===== src/rtl/phy_rx.sv =====
// Two-lane serial receiver: COM-symbol alignment (HUNT/SYNC/ACTIVE) and 32-bit word assembly.
// Optional PHY_RX_PIPE_EN adds one output register stage on data_out/valid_out/active_out.
module phy_rx (
    input  logic        clk_32f,
    input  logic        reset_L,
    input  logic        phy_rx_in_0,
    input  logic        phy_rx_in_1,
    output logic [31:0] data_out,
    output logic        valid_out,
    output logic        active_out
);

    localparam int unsigned SR_W       = 8;
    localparam int unsigned HALF_W     = 16;
    localparam int unsigned WORD_W     = 32;
    localparam int unsigned BIT_CNT_W  = 3;
    localparam int unsigned COM_CNT_W  = 3;
    localparam int unsigned PHASE_W    = 4;
    localparam int unsigned COM_TARGET = 4;

    localparam logic [SR_W-1:0]   COM       = 8'hBC;
    localparam logic [HALF_W-1:0] IDLE_HALF = 16'hBCBC;

    typedef enum logic [1:0] {
        HUNT   = 2'd0,
        SYNC   = 2'd1,
        ACTIVE = 2'd2
    } state_t;

    state_t                 state, state_nx;
    logic [SR_W-1:0]        sr0, sr1, sr0_nx, sr1_nx;
    logic [HALF_W-1:0]      wd0, wd1, wd0_nx, wd1_nx;
    logic [COM_CNT_W-1:0]   com_cnt, com_cnt_nx;
    logic [BIT_CNT_W-1:0]   bit_cnt, bit_cnt_nx;
    logic [PHASE_W-1:0]     phase, phase_nx;
    logic [WORD_W-1:0]      data_q, data_nx;
    logic                   valid_q, valid_nx;
    logic                   active_q, active_nx;
    logic                   both_com;

    // State and datapath registers
    always_ff @(posedge clk_32f) begin
        if (!reset_L) begin
            state    <= HUNT;
            sr0      <= '0;
            sr1      <= '0;
            wd0      <= '0;
            wd1      <= '0;
            com_cnt  <= '0;
            bit_cnt  <= '0;
            phase    <= '0;
            data_q   <= '0;
            valid_q  <= 1'b0;
            active_q <= 1'b0;
        end else begin
            state    <= state_nx;
            sr0      <= sr0_nx;
            sr1      <= sr1_nx;
            wd0      <= wd0_nx;
            wd1      <= wd1_nx;
            com_cnt  <= com_cnt_nx;
            bit_cnt  <= bit_cnt_nx;
            phase    <= phase_nx;
            data_q   <= data_nx;
            valid_q  <= valid_nx;
            active_q <= active_nx;
        end
    end

    // Next-state logic; alignment decisions use the post-shift lane bytes
    always_comb begin
        sr0_nx     = {sr0[SR_W-2:0], phy_rx_in_0};
        sr1_nx     = {sr1[SR_W-2:0], phy_rx_in_1};
        wd0_nx     = {wd0[HALF_W-2:0], phy_rx_in_0};
        wd1_nx     = {wd1[HALF_W-2:0], phy_rx_in_1};
        state_nx   = state;
        com_cnt_nx = com_cnt;
        bit_cnt_nx = bit_cnt;
        phase_nx   = phase;
        data_nx    = data_q;
        valid_nx   = 1'b0;
        active_nx  = active_q;
        both_com   = (sr0_nx == COM) && (sr1_nx == COM);

        case (state)
            HUNT: begin
                if (both_com) begin
                    state_nx   = SYNC;
                    com_cnt_nx = COM_CNT_W'(1);
                    bit_cnt_nx = '0;
                end
            end
            SYNC: begin
                bit_cnt_nx = BIT_CNT_W'(bit_cnt + BIT_CNT_W'(1));
                if (bit_cnt == BIT_CNT_W'(SR_W - 1)) begin
                    if (both_com) begin
                        com_cnt_nx = COM_CNT_W'(com_cnt + COM_CNT_W'(1));
                        if (com_cnt == COM_CNT_W'(COM_TARGET - 1)) begin
                            state_nx  = ACTIVE;
                            phase_nx  = '0;
                            active_nx = 1'b1;
                        end
                    end else begin
                        state_nx   = HUNT;
                        com_cnt_nx = '0;
                    end
                end
            end
            ACTIVE: begin
                phase_nx = PHASE_W'(phase + PHASE_W'(1));
                // Last bit of the word lands this edge; idle words leave data_out untouched
                if (phase == PHASE_W'(HALF_W - 1)) begin
                    if (!((wd0_nx == IDLE_HALF) && (wd1_nx == IDLE_HALF))) begin
                        data_nx  = {wd0_nx, wd1_nx};
                        valid_nx = 1'b1;
                    end
                end
            end
            default: begin
                state_nx   = HUNT;
                com_cnt_nx = '0;
                bit_cnt_nx = '0;
                phase_nx   = '0;
            end
        endcase
    end

`ifdef PHY_RX_PIPE_EN
    logic [WORD_W-1:0] data_p;
    logic              valid_p;
    logic              active_p;

    // Extra output stage for timing closure
    always_ff @(posedge clk_32f) begin
        if (!reset_L) begin
            data_p   <= '0;
            valid_p  <= 1'b0;
            active_p <= 1'b0;
        end else begin
            data_p   <= data_q;
            valid_p  <= valid_q;
            active_p <= active_q;
        end
    end

    assign data_out   = data_p;
    assign valid_out  = valid_p;
    assign active_out = active_p;
`else
    assign data_out   = data_q;
    assign valid_out  = valid_q;
    assign active_out = active_q;
`endif

endmodule

===== config.mk =====
export PLATFORM = asap7
export DESIGN_NAME = phy_rx
export DESIGN_NICKNAME = d
export VERILOG_FILES = /design/src/rtl/phy_rx.sv
export SDC_FILE = /design/constraint.sdc
export NUM_CORES = 1
export LEC_CHECK = 0
export ABC_AREA = 1
export BUFFER_PORTS_ARGS = -buffer_cell BUFx3_ASAP7_75t_R
export CAP_MARGIN = 0
export CORE_UTILIZATION = 59
export CORNER = WC
export CTS_CLUSTER_SIZE = 25
export DETAILED_ROUTE_END_ITERATION = 12
export GPL_TIMING_DRIVEN = 1
export PLACE_DENSITY = 0.81
export SYNTH_ARGS = -nofsm -noshare
export SYNTH_HDL_FRONTEND = slang
export SYNTH_SLANG_ARGS = --single-unit
export TNS_END_PERCENT = 1

===== constraint.sdc =====
# times in ps, capacitances in fF
create_clock -name clk_32f -period 460 [get_ports clk_32f]
set_input_delay 69 -clock clk_32f [delete_from_list [all_inputs] [get_ports clk_32f]]
set_output_delay 69 -clock clk_32f [all_outputs]
set_load 2 [all_outputs]

===== asap7_excerpts/config.mk =====
# Excerpt of asap7/config.mk
# A value set with ?= is a default, which the design's own settings replace.
export DONT_USE_CELLS          = *x1p*_ASAP7* *xp*_ASAP7*
export DONT_USE_CELLS          += SDF* ICG*
export MIN_ROUTING_LAYER       ?= M2
export MIN_CLK_ROUTING_LAYER   ?= M4
export MAX_ROUTING_LAYER       ?= M7

===== asap7_excerpts/tech.lef =====
# Excerpt of asap7/lef/asap7_tech_1x_201209.lef
LAYER M2
  TYPE ROUTING ;
  DIRECTION HORIZONTAL ;
  WIDTH 0.018 ;
  PITCH 0.045 0.036 ;
END M2
LAYER M3
  TYPE ROUTING ;
  DIRECTION VERTICAL ;
  PITCH 0.036 ;
  WIDTH 0.018 ;
END M3
LAYER M4
  TYPE ROUTING ;
  DIRECTION HORIZONTAL ;
  PITCH 0.048 ;
  WIDTH 0.024 ;
END M4
LAYER M5
  TYPE ROUTING ;
  DIRECTION VERTICAL ;
  PITCH 0.048 ;
  WIDTH 0.024 ;
END M5
LAYER M6
  TYPE ROUTING ;
  DIRECTION HORIZONTAL ;
  PITCH 0.064 ;
  WIDTH 0.032 ;
END M6
LAYER M7
  TYPE ROUTING ;
  DIRECTION VERTICAL ;
  PITCH 0.064 ;
  WIDTH 0.032 ;
  TYPE ROUTING ;
  DIRECTION VERTICAL ;
END M7
# Excerpt of asap7/lef/asap7sc7p5t_28_R_1x_220121a.lef
SITE asap7sc7p5t
  CLASS CORE ;
  SIZE 0.054 BY 0.270 ;
END asap7sc7p5t

===== asap7_excerpts/setRC.tcl =====
# Excerpt of asap7/setRC.tcl
# Resistance in kohm and capacitance in fF, per um of wire. Final timing uses extracted values instead.
set_layer_rc -layer M2 -resistance 4.62311E-02 -capacitance 1.84542E-01
set_layer_rc -layer M3 -resistance 3.63251E-02 -capacitance 1.53955E-01
set_layer_rc -layer M4 -resistance 2.03083E-02 -capacitance 1.89434E-01
set_layer_rc -layer M5 -resistance 1.93005E-02 -capacitance 1.71593E-01
set_layer_rc -layer M6 -resistance 1.18619E-02 -capacitance 1.76146E-01
set_layer_rc -layer M7 -resistance 1.25311E-02 -capacitance 1.47030E-01
set_wire_rc -signal -resistance 3.23151E-02 -capacitance 1.73323E-01
set_wire_rc -clock -resistance 5.13971E-02 -capacitance 1.44549E-01

===== asap7_excerpts/cells.lib =====
/* An excerpt, not the whole library; the values are those that the flow read. Cells: for some kinds
   of gate, the type with the most instances after synthesis of run 1. Some cells of the worst setup
   path after synthesis of run 1 are included. Some of that path's arcs have their delay table, with
   only the index points near the path's slews and loads. Units and nominal conditions, the same in
   each file, are given once. Everything else is left out. */
/* asap7/lib/NLDM/asap7sc7p5t_INVBUF_RVT_SS_nldm_220122.lib.gz */
library (asap7sc7p5t_INVBUF_RVT_SS_nldm_211120) {
  delay_model : table_lookup;
  capacitive_load_unit (1,ff);
  leakage_power_unit : "1pW";
  time_unit : "1ps";
  voltage_unit : "1V";
  nom_temperature : 100;
  nom_voltage : 0.63;
  operating_conditions (PVT_0P63V_100C) {
    process : 1;
    temperature : 100;
    voltage : 0.63;
  }
  lu_table_template (delay_template_7x7_x1) {
    variable_1 : input_net_transition;
    variable_2 : total_output_net_capacitance;
  }
  cell (INVx1_ASAP7_75t_R) {
    area : 0.04374;
    leakage_power () {
      value : 707.158;
    }
    pin (Y) {
      direction : output;
      function : "!A";
      max_capacitance : 46.08;
    }
    pin (A) {
      direction : input;
      capacitance : 0.578766;
    }
  }
  cell (INVx2_ASAP7_75t_R) {
    area : 0.05832;
    pin (Y) {
      direction : output;
      function : "!A";
      max_capacitance : 92.16;
      timing () {
        related_pin : "A";
        timing_sense : negative_unate;
        timing_type : combinational;
        cell_rise (delay_template_7x7_x1) {
          index_1 ("20, 40");
          index_2 ("1.44, 2.88");
          values ( \
            "14.43, 19.3887", \
            "19.1038, 26.0429" \
          );
        }
      }
    }
    pin (A) {
      direction : input;
      capacitance : 1.10936;
    }
  }
}
/* asap7/lib/NLDM/asap7sc7p5t_OA_RVT_SS_nldm_211120.lib.gz */
library (asap7sc7p5t_OA_RVT_SS_nldm_211120) {
  lu_table_template (delay_template_7x7_x1) {
    variable_1 : input_net_transition;
    variable_2 : total_output_net_capacitance;
  }
  cell (OAI21x1_ASAP7_75t_R) {
    area : 0.11664;
    leakage_power () {
      value : 1909.21;
    }
    pin (Y) {
      direction : output;
      function : "(!A1 * !A2) + (!B)";
      max_capacitance : 46.08;
      timing () {
        related_pin : "A2";
        timing_sense : negative_unate;
        timing_type : combinational;
        cell_fall (delay_template_7x7_x1) {
          index_1 ("5, 10, 20");
          index_2 ("1.44, 2.88");
          values ( \
            "14.1369, 20.4552", \
            "15.5577, 21.8697", \
            "18.25, 24.5321" \
          );
        }
      }
    }
    pin (A1) {
      direction : input;
      capacitance : 1.02824;
    }
    pin (A2) {
      direction : input;
      capacitance : 0.874367;
    }
    pin (B) {
      direction : input;
      capacitance : 1.16756;
    }
  }
}
/* asap7/lib/NLDM/asap7sc7p5t_SEQ_RVT_SS_nldm_220123.lib */
library (asap7sc7p5t_SEQ_RVT_SS_nldm_220123) {
  cell (DFFHQNx1_ASAP7_75t_R) {
    area : 0.2916;
    leakage_power () {
      value : 3148.24;
    }
    pin (QN) {
      direction : output;
      function : "IQN";
      max_capacitance : 46.08;
    }
    pin (CLK) {
      direction : input;
      capacitance : 0.446638;
    }
    pin (D) {
      direction : input;
      capacitance : 0.524726;
    }
    ff (IQN,IQNN) {
      clocked_on : "CLK";
      next_state : "!D";
    }
  }
}
/* asap7/lib/NLDM/asap7sc7p5t_SIMPLE_RVT_SS_nldm_211120.lib.gz */
library (asap7sc7p5t_SIMPLE_RVT_SS_nldm_211120) {
  lu_table_template (delay_template_7x7_x1) {
    variable_1 : input_net_transition;
    variable_2 : total_output_net_capacitance;
  }
  cell (NAND2x1_ASAP7_75t_R) {
    area : 0.08748;
    pin (Y) {
      direction : output;
      function : "(!A) + (!B)";
      max_capacitance : 46.08;
      timing () {
        related_pin : "B";
        timing_sense : negative_unate;
        timing_type : combinational;
        cell_rise (delay_template_7x7_x1) {
          index_1 ("20, 40");
          index_2 ("0.72, 1.44, 2.88");
          values ( \
            "17.548, 22.3197, 31.8669", \
            "23.1055, 29.3877, 39.2225" \
          );
        }
      }
    }
    pin (A) {
      direction : input;
      capacitance : 0.924899;
    }
    pin (B) {
      direction : input;
      capacitance : 0.924444;
    }
  }
  cell (NOR2x1_ASAP7_75t_R) {
    area : 0.08748;
    leakage_power () {
      value : 1352.53;
    }
    pin (Y) {
      direction : output;
      function : "(!A * !B)";
      max_capacitance : 46.08;
    }
    pin (A) {
      direction : input;
      capacitance : 0.940205;
    }
    pin (B) {
      direction : input;
      capacitance : 0.955654;
    }
  }
  cell (NOR2x2_ASAP7_75t_R) {
    area : 0.1458;
    pin (Y) {
      direction : output;
      function : "(!A * !B)";
      max_capacitance : 92.16;
      timing () {
        related_pin : "A";
        timing_sense : negative_unate;
        timing_type : combinational;
        cell_rise (delay_template_7x7_x1) {
          index_1 ("10, 20");
          index_2 ("1.44, 2.88");
          values ( \
            "15.4182, 20.1236", \
            "18.1916, 22.9273" \
          );
        }
      }
    }
    pin (A) {
      direction : input;
      capacitance : 1.81013;
    }
    pin (B) {
      direction : input;
      capacitance : 1.92722;
    }
  }
}

# [After elaboration in Yosys (flattened, before gate mapping)]
# Cells that the tools add are included.
[word_totals] ff_bits=90 in_bits=4 out_inout_bits=34
[classes] n_addsub=3 n_eq_ne=14 muxes=16 bitwise_logic=3 n_reduce_logical=10
[op_table] op="16-bit equality test (second input constant)" count=2
[op_table] op="3-bit case mux with 3 select lines" count=2
[op_table] op="8-bit equality test (second input constant)" count=2
[op_table] op="3-bit 2-to-1 mux" count=4
[op_table] op="4-bit 2-to-1 mux" count=3
[op_table] op="4-bit case mux with 3 select lines" count=1
[op_table] op="4-bit AND reduction" count=3
[op_table] op="3-bit AND reduction" count=3
[op_table] op="2-bit 2-to-1 mux" count=4
[op_table] op="2-bit inequality test (second input constant)" count=4
[op_table] op="3-bit by 1-bit adder with 3-bit output (second input constant)" count=2
[op_table] op="2-bit case mux with 3 select lines" count=1
[op_table] op="4-bit by 1-bit adder with 4-bit output (second input constant)" count=1
[op_table] op="4-bit equality test (second input constant)" count=1
[op_table] op="3-bit by 2-bit equality test with 1-bit output (second input constant)" count=1
[op_table] op="3-bit equality test (second input constant)" count=1
[op_table] op="3-bit inequality test (second input constant)" count=1
[op_table] op="1-bit NOT" count=3
[op_table] op="2-bit by 1-bit equality test with 1-bit output (second input constant)" count=1
[op_table] op="2-bit equality test (second input constant)" count=1
[op_table] op="1-bit logical AND" count=2
[op_table] op="2-bit zero test" count=1
[op_table] op="2-bit AND reduction" count=1
[op_table] op="1-bit 2-to-1 mux" count=1

# [Logic depth before layout (Yosys ltp)]
# Gate-level depths: netlist of run 1.
[logic_depth] depth_word=5 ltp_mapped=11 ltp_nobuf=9

# [Worst setup path after synthesis of run 1]
# Ideal clock, no wire load.
[synth_timing] kind="register to register" from="register, netlist name sr0[4]" to="register data_q[15] (netlist: data_out[15])" setup_time_ps=30.0 arrival_time_ps=361.3 required_time_ps=430.0 setup_slack_ps=68.7 stages_incl_launch_ff=12 path_buffers=2 synth_period_minus_slack_ps=391.3 path_cell_list="DFFHQNx1 > INVx2 > NAND2x1 > NOR2x1 > NAND2x1 > NOR2x2 > INVx2 > OAI21x1 > BUFx12f > BUFx12f > AND2x4 > NOR2x2"
[synth_rtl] element="end signal: assignment" line="64" rtl="data_q <= data_nx;"
[synth_rtl] element="end: declaration" line="36" rtl="logic [WORD_W-1:0] data_q, data_nx;"

# [Cells and area after synthesis of run 1, for the excerpt's cell types]
[synth_cell_usage] cell_type="INVx1" count=77 area_um2=3.368
[synth_cell_usage] cell_type="DFFHQNx1" count=76 area_um2=22.162
[synth_cell_usage] cell_type="NOR2x1" count=62 area_um2=5.424
[synth_cell_usage] cell_type="OAI21x1" count=38 area_um2=4.432
[synth_cell_usage] cell_type="NOR2x2" count=31 area_um2=4.520
[synth_cell_usage] cell_type="NAND2x1" count=25 area_um2=2.187
[synth_cell_usage] cell_type="INVx2" count=8 area_um2=0.467
[synth_cell_usage] cell_type="types not in the excerpt (15)" count=93 area_um2=11.241
[synth_cell_usage] cell_type="total" count=410 area_um2=53.800

# [Worst setup path after synthesis of run 1, arc by arc]
# Ideal clock, no wire load.
[synth_launch] kind="register to register" launch_clk_at_ps=0.0
[synth_arcs] cell_type="DFFHQNx1" pins="CLK->QN" edge_in_out="rise->rise" input_transition_ps=0.0 fanout=3 load_fF=2.98 cell_delay_ps=88.0
[synth_arcs] cell_type="INVx2" pins="A->Y" edge_in_out="rise->fall" input_transition_ps=60.2 fanout=2 load_fF=1.94 cell_delay_ps=22.5
[synth_arcs] cell_type="NAND2x1" pins="B->Y" edge_in_out="fall->rise" input_transition_ps=23.6 fanout=1 load_fF=0.91 cell_delay_ps=19.9
[synth_arcs] cell_type="NOR2x1" pins="A->Y" edge_in_out="rise->fall" input_transition_ps=34.2 fanout=1 load_fF=0.92 cell_delay_ps=23.1
[synth_arcs] cell_type="NAND2x1" pins="B->Y" edge_in_out="fall->rise" input_transition_ps=22.2 fanout=1 load_fF=1.76 cell_delay_ps=25.2
[synth_arcs] cell_type="NOR2x2" pins="A->Y" edge_in_out="rise->fall" input_transition_ps=35.7 fanout=6 load_fF=4.93 cell_delay_ps=32.0
[synth_arcs] cell_type="INVx2" pins="A->Y" edge_in_out="fall->rise" input_transition_ps=36.0 fanout=1 load_fF=0.87 cell_delay_ps=15.6
[synth_arcs] cell_type="OAI21x1" pins="A2->Y" edge_in_out="rise->fall" input_transition_ps=17.5 fanout=2 load_fF=2.68 cell_delay_ps=23.0
[synth_arcs] cell_type="BUFx12f" pins="A->Y" edge_in_out="fall->fall" input_transition_ps=34.6 fanout=10 load_fF=13.33 cell_delay_ps=38.5
[synth_arcs] cell_type="BUFx12f" pins="A->Y" edge_in_out="fall->fall" input_transition_ps=19.9 fanout=10 load_fF=9.15 cell_delay_ps=31.1
[synth_arcs] cell_type="AND2x4" pins="B->Y" edge_in_out="fall->fall" input_transition_ps=15.8 fanout=1 load_fF=1.81 cell_delay_ps=29.2
[synth_arcs] cell_type="NOR2x2" pins="A->Y" edge_in_out="fall->rise" input_transition_ps=12.9 fanout=1 load_fF=0.52 cell_delay_ps=13.2
[synth_capture] arrival_time_ps=361.3 required_time_ps=430.0 setup_slack_ps=68.7

==> run_results.csv, run 1 <==
group,metric,value,unit
drt,routed-via-count,2959,
finish,layout.nets,458,
critical_path,rrSetupSlack,24,ps
place,gp_congestion,0.509,
cts,post_cts.repair.setup_buffers,0,
floorplan,row_count,35,
sta,period_minus_slack,436,ps
floorplan,initial_utilization,59.9,%
floorplan,dieHeight,11.5,um
critical_path,critPathMaxStageDelay,108,ps
sta,setup_viol_count_final,0,
floorplan,pin_count,38,
critical_path,critPathKind,"reg2reg",
critical_path,worst-path-buf-inv,3,
floorplan,die_w,11.5,um
drt,wirelength,710,um
critical_path,slowest_stage,"DFFHQNx1",
place,pre_cts_slack,34.2,ps
finish,final_area,60.0,sq um
cts,cts-root-buf,"BUFx2",
drt,drt-pass1-iter-count,2,
drt,postRouteAntennaNets,0,
drt,m4WireLength,61,um
yosys,synth_common_cells,"77 x INVx1, 76 x DFFHQNx1, 62 x NOR2x1, 38 x OAI21x1, 31 x NOR2x2",
yosys,synth_async_sr_flop_share,0,%
cts,clkLatencyLatePin,100,ps
sta,final_hold_viol_count,0,
sta,drv_slew,0,
drt,drc_errors,0,
yosys,synthFlopType,"DFFHQNx1",
drt,m2Wirelength,284,um
cts,cts_buffer_depth,2,
outcome,outcome,"finished clean",
floorplan,coreArea,89.8,sq um
yosys,synth_cells,410,
critical_path,crit_fanout,29,
sta,period_share,94.8,%
cts,tritoncts,"done",
cts,numCtsBuffers,9,
critical_path,cp_data_arrival_time,513,ps
yosys,synth_area_leader_cell,"DFFHQNx1",
drt,wl_per_cell,1.34,um
yosys,seq_area_frac_synth,41.2,%
yosys,synth_nets,414,
finish,fillers,463,
sta,fmax,2.29,GHz
drt,drtIter0Drc,35,
sta,rsz0062_at_grt,"no",
sta,worstMarginPinSlew,173,ps
cts,clk_pin_slew,58,ps
finish,multiInputGateArea,25.3,sq um
global_routing,grt_pass1_wl,1260,um
critical_path,worstPathCellList,"INVx2 > NAND2x1 > NOR2x1 > NAND2x2 > NOR2x2 > INVx2 > OAI21x1 > BUFx5 > AND2x2 > NOR2x2",
finish,areaGrowthSynthToFinish,11.5,%
critical_path,crit_family,"simple AND/OR/NAND/NOR gates",
global_routing,grt_pass1_vias,2996,
cts,htree_levels,3,
place,placed_cell_area,57.6,sq um
hold_path,hp-class,"in2reg",
global_routing,grt_overflow,0,
cts,cts_sinks,76,
yosys,synth_area_leaders,"DFFHQNx1 41%, NOR2x1 10%, NOR2x2 8.4%",
drt,wl_m3,345,um
critical_path,worstSetupStartpointType,"flip-flop",
finish,final_core_util,66.8,%
drt,detail_route.vias_per_cell,5.59,
power_and_ir_drop,irDropWorstVdd,2050,uV
yosys,yosysMostFrequentCell,"INVx1",
critical_path,end_kind,"flip-flop",
sta,slew_headroom,46.0,%
sta,tns,0,ps
finish,drive_gt1_share,32.7,%
floorplan,fp.dieArea,133,sq um
finish,diodes,0,
power_and_ir_drop,p_leak,851,nW
global_routing,grt_max_degree,37,
sta,skew,9.74,ps
finish,seq_area,22.2,sq um
sta,setup_slack,23.8,ps
yosys,synthDistinctLibCells,22,
yosys,synth-seq-cells,76,
critical_path,cp.required,536,ps
place,dp_cells,511,
place,io_buffers,37,
global_routing,grt_usage,7.10,%
sta,whs,16.5,ps
yosys,postSynthAreaPerCell,0.131,sq um
power_and_ir_drop,power.total,0.290,mW
finish,layout.cells.non_filler,529,
power_and_ir_drop,powerDensity,4840,nW/um^2
yosys,yosysWarnings,1,
yosys,synth.top_cell.area_share,41.2,%
yosys,syn_area,53.8,sq um
place,dp_hpwl,528,um
job,maxCapViolCount,0,
cells in the final DEF, fill, tap and decap left out, types with 18 or more instances in the layout:
cell type   n
NAND2x1    25
INVx1      76
OAI21x1    38
BUFx3      38
NOR2x1     62
AND2x2     19
BUFx2      18
DFFHQNx1   76
AND2x4     20
NOR2x2     31
worst reg2reg max path: cells and delay by family, from the launching register on:
family	cells	stage delay (ps)
flip-flops	1	108
AND/OR/NAND/NOR	6	175
AO/OA/AOI/OAI	1	20
buffers and inverters	3	110
what timing repair did:
action,4_1_cts,5_1_grt
endpoints found under the hold margin,2,0
gates resized for setup,0,0
hold buffers,2,0
metal layers:
metal | share of wire [%] | global-route usage [%] | vias to the layer above
M4 | 8.6 | 2.79 | 24
M7 | 0 | 0 | -
M5 | 2.5 | 1.97 | 0
M3 | 49 | 13.9 | 101
M2 | 40 | 16.1 | 1541
M6 | 0 | 0 | 0
M1 | - | - | 1293
flip-flops by register name, indices dropped and copies added, names as in the netlist:
name,count
data_out,32
wd0,9
wd1,9
sr0,6
sr1,6
phase,4
bit_cnt,3
com_cnt,3
state,2
active_out,1
valid_out,1
final cells by class:
cell class,instances,share of cell area (%)
clock buffers,14,3.43
clock inverters,2,0.292
inverters,85,6.42
multi-input cells,232,42.2
flip-flops and latches,76,37.0
well taps,70,3.40
repair buffers,50,7.27
logic make-up after synthesis:
family / after synthesis / share of synthesized area (%)
buffers and inverters: 102 / 11.7
flip-flops: 76 / 41.2
AND/OR/NAND/NOR: 170 / 34.2
AO/OA/AOI/OAI: 62 / 12.8
final timing paths:
check | cells past startpoint | end | startpoint
setup / recovery | 10 | data_out[1] | sr1[3]
hold / removal | 3 | state[1] | reset_L
setup reg to reg | 10 | data_out[1] | sr1[3]
hold reg to reg | 1 | wd0[10] | wd0[9]
power breakdown:
group	switching (mW)	internal, mW	leakage, nW
logic	0.00828	0.00334	618
clock network	0.0550	0.0688	41.5
registers	0.000706	0.153	192
No activity file was read; power rests on OpenSTA's default activity.
==> run 2, diff against run 1 <==
--- a/config.mk
+++ b/config.mk
@@ -8,12 +8,13 @@
 export ABC_AREA = 1
 export BUFFER_PORTS_ARGS = -buffer_cell BUFx3_ASAP7_75t_R
 export CAP_MARGIN = 0
-export CORE_UTILIZATION = 59
+export CORE_MARGIN = 1
+export CORE_UTILIZATION = 54
 export CORNER = WC
 export CTS_CLUSTER_SIZE = 25
 export DETAILED_ROUTE_END_ITERATION = 12
 export GPL_TIMING_DRIVEN = 1
-export PLACE_DENSITY = 0.81
+export PLACE_DENSITY = 0.78
 export SYNTH_ARGS = -nofsm -noshare
 export SYNTH_HDL_FRONTEND = slang
 export SYNTH_SLANG_ARGS = --single-unit
==> constraint.sdc (replaced) <==
# times in ps, capacitances in fF
create_clock -name clk_32f -period 380 [get_ports clk_32f]
set_input_delay 57 -clock clk_32f [delete_from_list [all_inputs] [get_ports clk_32f]]
set_output_delay 57 -clock clk_32f [all_outputs]
set_load 2 [all_outputs]
==> run_results.csv, run 2 (synthesized netlist as in run 1, its figures left out) <==
group,metric,value,unit
sta,fmax,2.57,GHz
finish,drive_gt1_share,38.6,%
critical_path,critPathKind,"reg2reg",
cts,numCtsBuffers,9,
outcome,outcome,"finished with violations",
floorplan,coreArea,96.6,sq um
finish,largest_reg_flops,32,
power_and_ir_drop,power_frac_seq,62.2,%
drt,drtIter0Drc,57,
sta,final_hold_viol_count,0,
power_and_ir_drop,powerDensity,4700,nW/um^2
global_routing,grt_pass1_wl,1370,um
place,dp_hpwl,549,um
finish,layout.nets,501,
floorplan,die_w,12.0,um
cts,cts_buffer_depth,2,
hold_path,min_from,"phy_rx_in_1",
global_routing,grt_usage,7.29,%
cts,cts-root-buf,"BUFx2",
critical_path,reg2reg_from,"sr1[2]",
global_routing,grt_pass1_vias,3137,
place,gp_congestion,0.519,
floorplan,row_count,36,
critical_path,critPathMostFrequentCell,"NOR2x2",
sta,period_share,102,%
finish,areaGrowthSynthToFinish,18.6,%
critical_path,slowest_stage,"DFFHQNx1",
place,pre_cts_slack,-6.08,ps
critical_path,worstSetupStartpointType,"flip-flop",
sta,rsz0062_at_grt,"yes",
floorplan,initial_utilization,55.7,%
cts,tritoncts,"done",
sta,worstMarginPinSlew,180,ps
drt,wl_per_cell,1.39,um
sta,setup_slack,-8.66,ps
finish,diodes,0,
outcome,violations,"negative setup slack",
sta,setup_viol_count_final,30,
cts,cts_sinks,76,
critical_path,r2r_cells,11,
sta,slew_headroom,43.7,%
hold_path,min_path_cells,3,
critical_path,end_kind,"flip-flop",
floorplan,pin_count,38,
critical_path,crit_fanout,6,
finish,mostFrequentLayoutCells,"76 x DFFHQNx1, 74 x INVx1, 62 x NOR2x1",
critical_path,reg2reg_to,"data_out[29]",
job,maxCapViolCount,0,
place,io_buffers,37,
critical_path,critPathMaxStageDelay,104,ps
finish,final_common_cell,"DFFHQNx1",
hold_path,hp-class,"in2reg",
finish,layout.cells.non_filler,572,
sta,skew,10.3,ps
drt,detail_route.vias_per_cell,5.52,
critical_path,cp_data_arrival_time,463,ps
critical_path,rrSetupSlack,-9,ps
sta,period_minus_slack,389,ps
hold_path,holdPathEnd,"sr1[0]",
finish,fillers,497,
cts,clk_pin_slew,54,ps
power_and_ir_drop,p_leak,969,nW
drt,drc_errors,0,
floorplan,fp.dieArea,144,sq um
power_and_ir_drop,p_sw,0.0707,mW
global_routing,grt_overflow,0,
drt,routed-via-count,3157,
drt,postRouteAntennaNets,0,
critical_path,worstPathCellList,"NOR2x2 > INVx2 > NOR2x1 > NAND2x2 > NOR2x2 > INVx2 > OAI21x1 > BUFx6f > BUFx3 > OAI21x1 > NOR2x2",
critical_path,cp.required,455,ps
power_and_ir_drop,p_int,0.228,mW
power_and_ir_drop,clkPwrFrac,32.4,%
place,dp_cells,544,
drt,wirelength,796,um
power_and_ir_drop,p_sw_share,23.6,%
cts,htree_levels,3,
sta,drv_slew,0,
power_and_ir_drop,irDropWorstVdd,2780,uV
floorplan,dieHeight,12.0,um
cts,clkLatencyLatePin,97,ps
global_routing,grt_max_degree,42,
drt,drt-pass1-iter-count,2,
power_and_ir_drop,combPwrFrac,5.5,%
-- run 2: cell types whose count changed in the layout (fill, tap and decap cells not counted), sizes merged --
cell and delta:
BUF +42, INV -1
-- run 2: timing repair --
action                                  CTS  global route
gates cloned                              5             0
setup buffers                             8             1
resized for setup                        24             7
endpoints found under the setup margin   30            37
pin swaps                                 8             6
hold buffers                              0             0
hold endpoints to repair                  0             0
-- run 2: worst max path at each step --
stage                start           end  depth (start not counted)
floorplan           sr0[4]  data_out[15]                         11
global placement    sr1[1]   data_out[3]                         10
detailed placement  sr1[2]   data_out[3]                         10
CTS                 sr1[4]   data_out[7]                         11
global route        sr1[3]  data_out[22]                         11
finish              sr1[2]  data_out[29]                         11
-- run 2: area by class of cell --
class,instances,area [sq um],share of cell area [%]
clock inverters,1,0.0729,0.114
inverters,85,3.88,6.08
clock buffers,13,1.17,1.83
well taps,72,2.10,3.29
multi-input cells,232,26.0,40.8
repair buffers,93,8.43,13.2
flip-flops and latches,76,22.2,34.7
-- run 2: per-stage QoR --
stage / utilization, % / TNS [ps] / power, mW / hold WS (ps) / instance area [sq um]
after floorplan: - / -272 / 0.207 / 68.0 / 53.8
after global placement: 62.2 / -6.02 / 0.211 / 79.3 / 60.0
after detailed placement: 62.2 / -78.7 / 0.211 / 79.3 / 60.0
after CTS: 65.6 / -118 / 0.301 / 14.9 / 63.3
after global routing: 66.1 / -762 / 0.310 / 8.14 / 63.8
final: 66.1 / -135 / 0.300 / 17.4 / 63.8
-- run 2: per-layer routing --
layer,track usage [%],routed length (um),vias up
M1,-,-,1377
M2,16.3,332,1640
M3,14.3,389,109
M4,2.04,48,29
M5,3.00,23,2
M6,0,2,0
M7,0,0,-
-- run 2: worst max-delay path: cells and delay by family, from the launching register on --
kind / cells / cell delay, ps
buffers and inverters: 4 / 107
AND/OR/NAND/NOR: 5 / 105
flip-flops: 1 / 104
AO/OA/AOI/OAI: 2 / 49
-- run 2: power by group through the flow --
stage / Sequential [mW] / Combinational [mW] / Clock [mW]
final: 0.186 / 0.0164 / 0.0970
after global routing: 0.187 / 0.0174 / 0.106
after CTS: 0.186 / 0.0164 / 0.0981
after detailed placement: 0.195 / 0.0161 / 0
after global placement: 0.195 / 0.0161 / 0
after floorplan: 0.195 / 0.0125 / 0
==> run 3, diff against run 2 <==
--- a/config.mk
+++ b/config.mk
@@ -15,7 +15,8 @@
 export DETAILED_ROUTE_END_ITERATION = 12
 export GPL_TIMING_DRIVEN = 1
 export PLACE_DENSITY = 0.78
+export SETUP_SLACK_MARGIN = 50.0
+export SLEW_MARGIN = 20
 export SYNTH_ARGS = -nofsm -noshare
 export SYNTH_HDL_FRONTEND = slang
 export SYNTH_SLANG_ARGS = --single-unit
-export TNS_END_PERCENT = 1
==> run_results.csv, run 3 (synthesized netlist as in run 1, its figures left out) <==
group,metric,value,unit
place,placed_cell_area,59.8,sq um
sta,setup_slack,-12.5,ps
power_and_ir_drop,power.total,0.312,mW
critical_path,critPathLaunch,"sr0[4]",
critical_path,r2r_cells,11,
floorplan,row_count,36,
finish,diodes,0,
critical_path,worstPathCellList,"INVx2 > NAND2x1 > NOR2x1 > NAND2x1 > NOR2x2 > INVx2 > OAI21x1 > BUFx6f > BUFx6f > AND2x2 > NOR2x2",
finish,final_common_cell,"DFFHQNx1",
finish,largest_reg_flops,32,
critical_path,slowest_stage,"DFFHQNx1",
cts,tritoncts,"done",
finish,areaGrowthSynthToFinish,19.1,%
drt,drt-pass1-iter-count,4,
place,dp_hpwl,548,um
finish,final_area,64.1,sq um
global_routing,grt_max_degree,42,
finish,layout.nets,497,
cts,cts_buffer_depth,2,
global_routing,grt_overflow,0,
drt,wl_per_cell,1.36,um
sta,whs,15.9,ps
critical_path,reg2reg_to,"data_out[5]",
drt,drc_errors,0,
hold_path,hp-class,"in2reg",
critical_path,cp_data_arrival_time,470,ps
sta,slew_headroom,51.1,%
floorplan,dieHeight,12.0,um
critical_path,rrSetupSlack,-12,ps
sta,skew,11.7,ps
cts,numCtsBuffers,9,
outcome,violations,"negative setup slack",
sta,period_share,103,%
critical_path,worst-path-buf-inv,4,
drt,wirelength,775,um
drt,routed-via-count,3150,
outcome,outcome,"finished with violations",
floorplan,fp.dieArea,144,sq um
global_routing,grt_usage,6.67,%
sta,rsz0062_at_grt,"yes",
cts,postCtsHoldBufs,0,
sta,final_hold_viol_count,0,
floorplan,pin_count,38,
place,gp_congestion,0.511,
cts,htree_levels,3,
floorplan,coreArea,96.6,sq um
finish,fillers,498,
sta,fmax,2.55,GHz
finish,layout.cells.non_filler,570,
power_and_ir_drop,p_leak,972,nW
drt,detail_route.vias_per_cell,5.53,
critical_path,crit_cells,11,
critical_path,critPathMaxStageDelay,96,ps
critical_path,crit_fanout,8,
critical_path,crit_end,"data_out[5]",
floorplan,die_w,12.0,um
sta,drv_slew,0,
cts,clk_pin_slew,58,ps
sta,period_minus_slack,392,ps
sta,worstMarginPinSlew,156,ps
critical_path,cp.required,457,ps
job,maxCapViolCount,0,
power_and_ir_drop,irDropWorstVdd,2020,uV
critical_path,critPathKind,"reg2reg",
finish,mostFrequentLayoutCells,"76 x DFFHQNx1, 72 x INVx1, 59 x NOR2x1",
finish,drive_gt1_share,39.8,%
drt,postRouteAntennaNets,0,
sta,setup_viol_count_final,33,
global_routing,grt_pass1_wl,1290,um
critical_path,worstSetupStartpointType,"flip-flop",
global_routing,grt_pass1_vias,3062,
cts,clkLatencyLatePin,99,ps
cts,cts-root-buf,"BUFx2",
critical_path,crit_family,"simple AND/OR/NAND/NOR gates",
power_and_ir_drop,powerDensity,4870,nW/um^2
place,io_buffers,37,
floorplan,initial_utilization,55.7,%
critical_path,reg2reg_from,"sr0[4]",
drt,drtIter0Drc,57,
critical_path,end_kind,"flip-flop",
place,dp_cells,539,
cts,cts_sinks,76,
## run 3: changes by cell type in the layout (fill, tap and decap cells not counted), moves of 3 or more
cell    delta
BUFx2      -3
NOR2x2     +3
AND2x2     +5
NOR2x1     -3
AND2x4     -5
BUFx3      -3
## run 3: area by class of cell
class	instances	area [sq um]	area share [%]
clock inverters	2	0.175	0.273
inverters	85	3.91	6.10
well taps	72	2.10	3.28
clock buffers	14	1.33	2.07
multi-input cells	232	26.0	40.6
repair buffers	89	8.37	13.1
flip-flops and latches	76	22.2	34.6
## run 3: power breakdown
part	switching (mW)	internal, mW
Clock	0.0635	0.0458
Combinational	0.0106	0.00485
Sequential	0.000639	0.186
## run 3: layer usage
metal	global-route usage [%]	vias to the layer above	wire length [um]
M7	0	-	0
M6	0	0	0
M5	2.55	0	24
M4	1.79	32	45
M3	13.2	101	383
M2	15.0	1646	323
M1	-	1371	-
## run 3: timing repair
item | 4_1_cts | 5_1_grt
cloned | 0 | 5
pin swaps | 6 | 7
resized for setup | 6 | 28
endpoints found under the setup margin | 46 | 46
setup buffers | 3 | 7
## run 3: stage by stage
stage / TNS (ps) / util, % / setup slack [ps]
after floorplan: -266 / - / -11.0
after global placement: 0 / 62.0 / 3.19
after detailed placement: -0.794 / 62.0 / -0.788
after CTS: -42.8 / 64.0 / -5.61
after global routing: -598 / 66.3 / -23.7
final: -225 / 66.3 / -12.5
## run 3: how the worst min path moves through the flow
stage	cells after the start	endpoint	start
detailed placement	1	wd0[10]	wd0[9]
CTS	3	sr1[0]	phy_rx_in_1
global placement	1	wd0[10]	wd0[9]
global route	3	sr1[0]	phy_rx_in_1
finish	3	sr1[0]	phy_rx_in_1
floorplan	1	sr0[0]	phy_rx_in_0
## run 3: worst register-to-register path: stages (launching register included)
cell      delay (ps)
DFFHQNx1          96
INVx2             18
NAND2x1           21
NOR2x1            22
NAND2x1           28
NOR2x2            26
INVx2             14
OAI21x1           16
BUFx6f            40
BUFx6f            39
AND2x2            36
NOR2x2            15
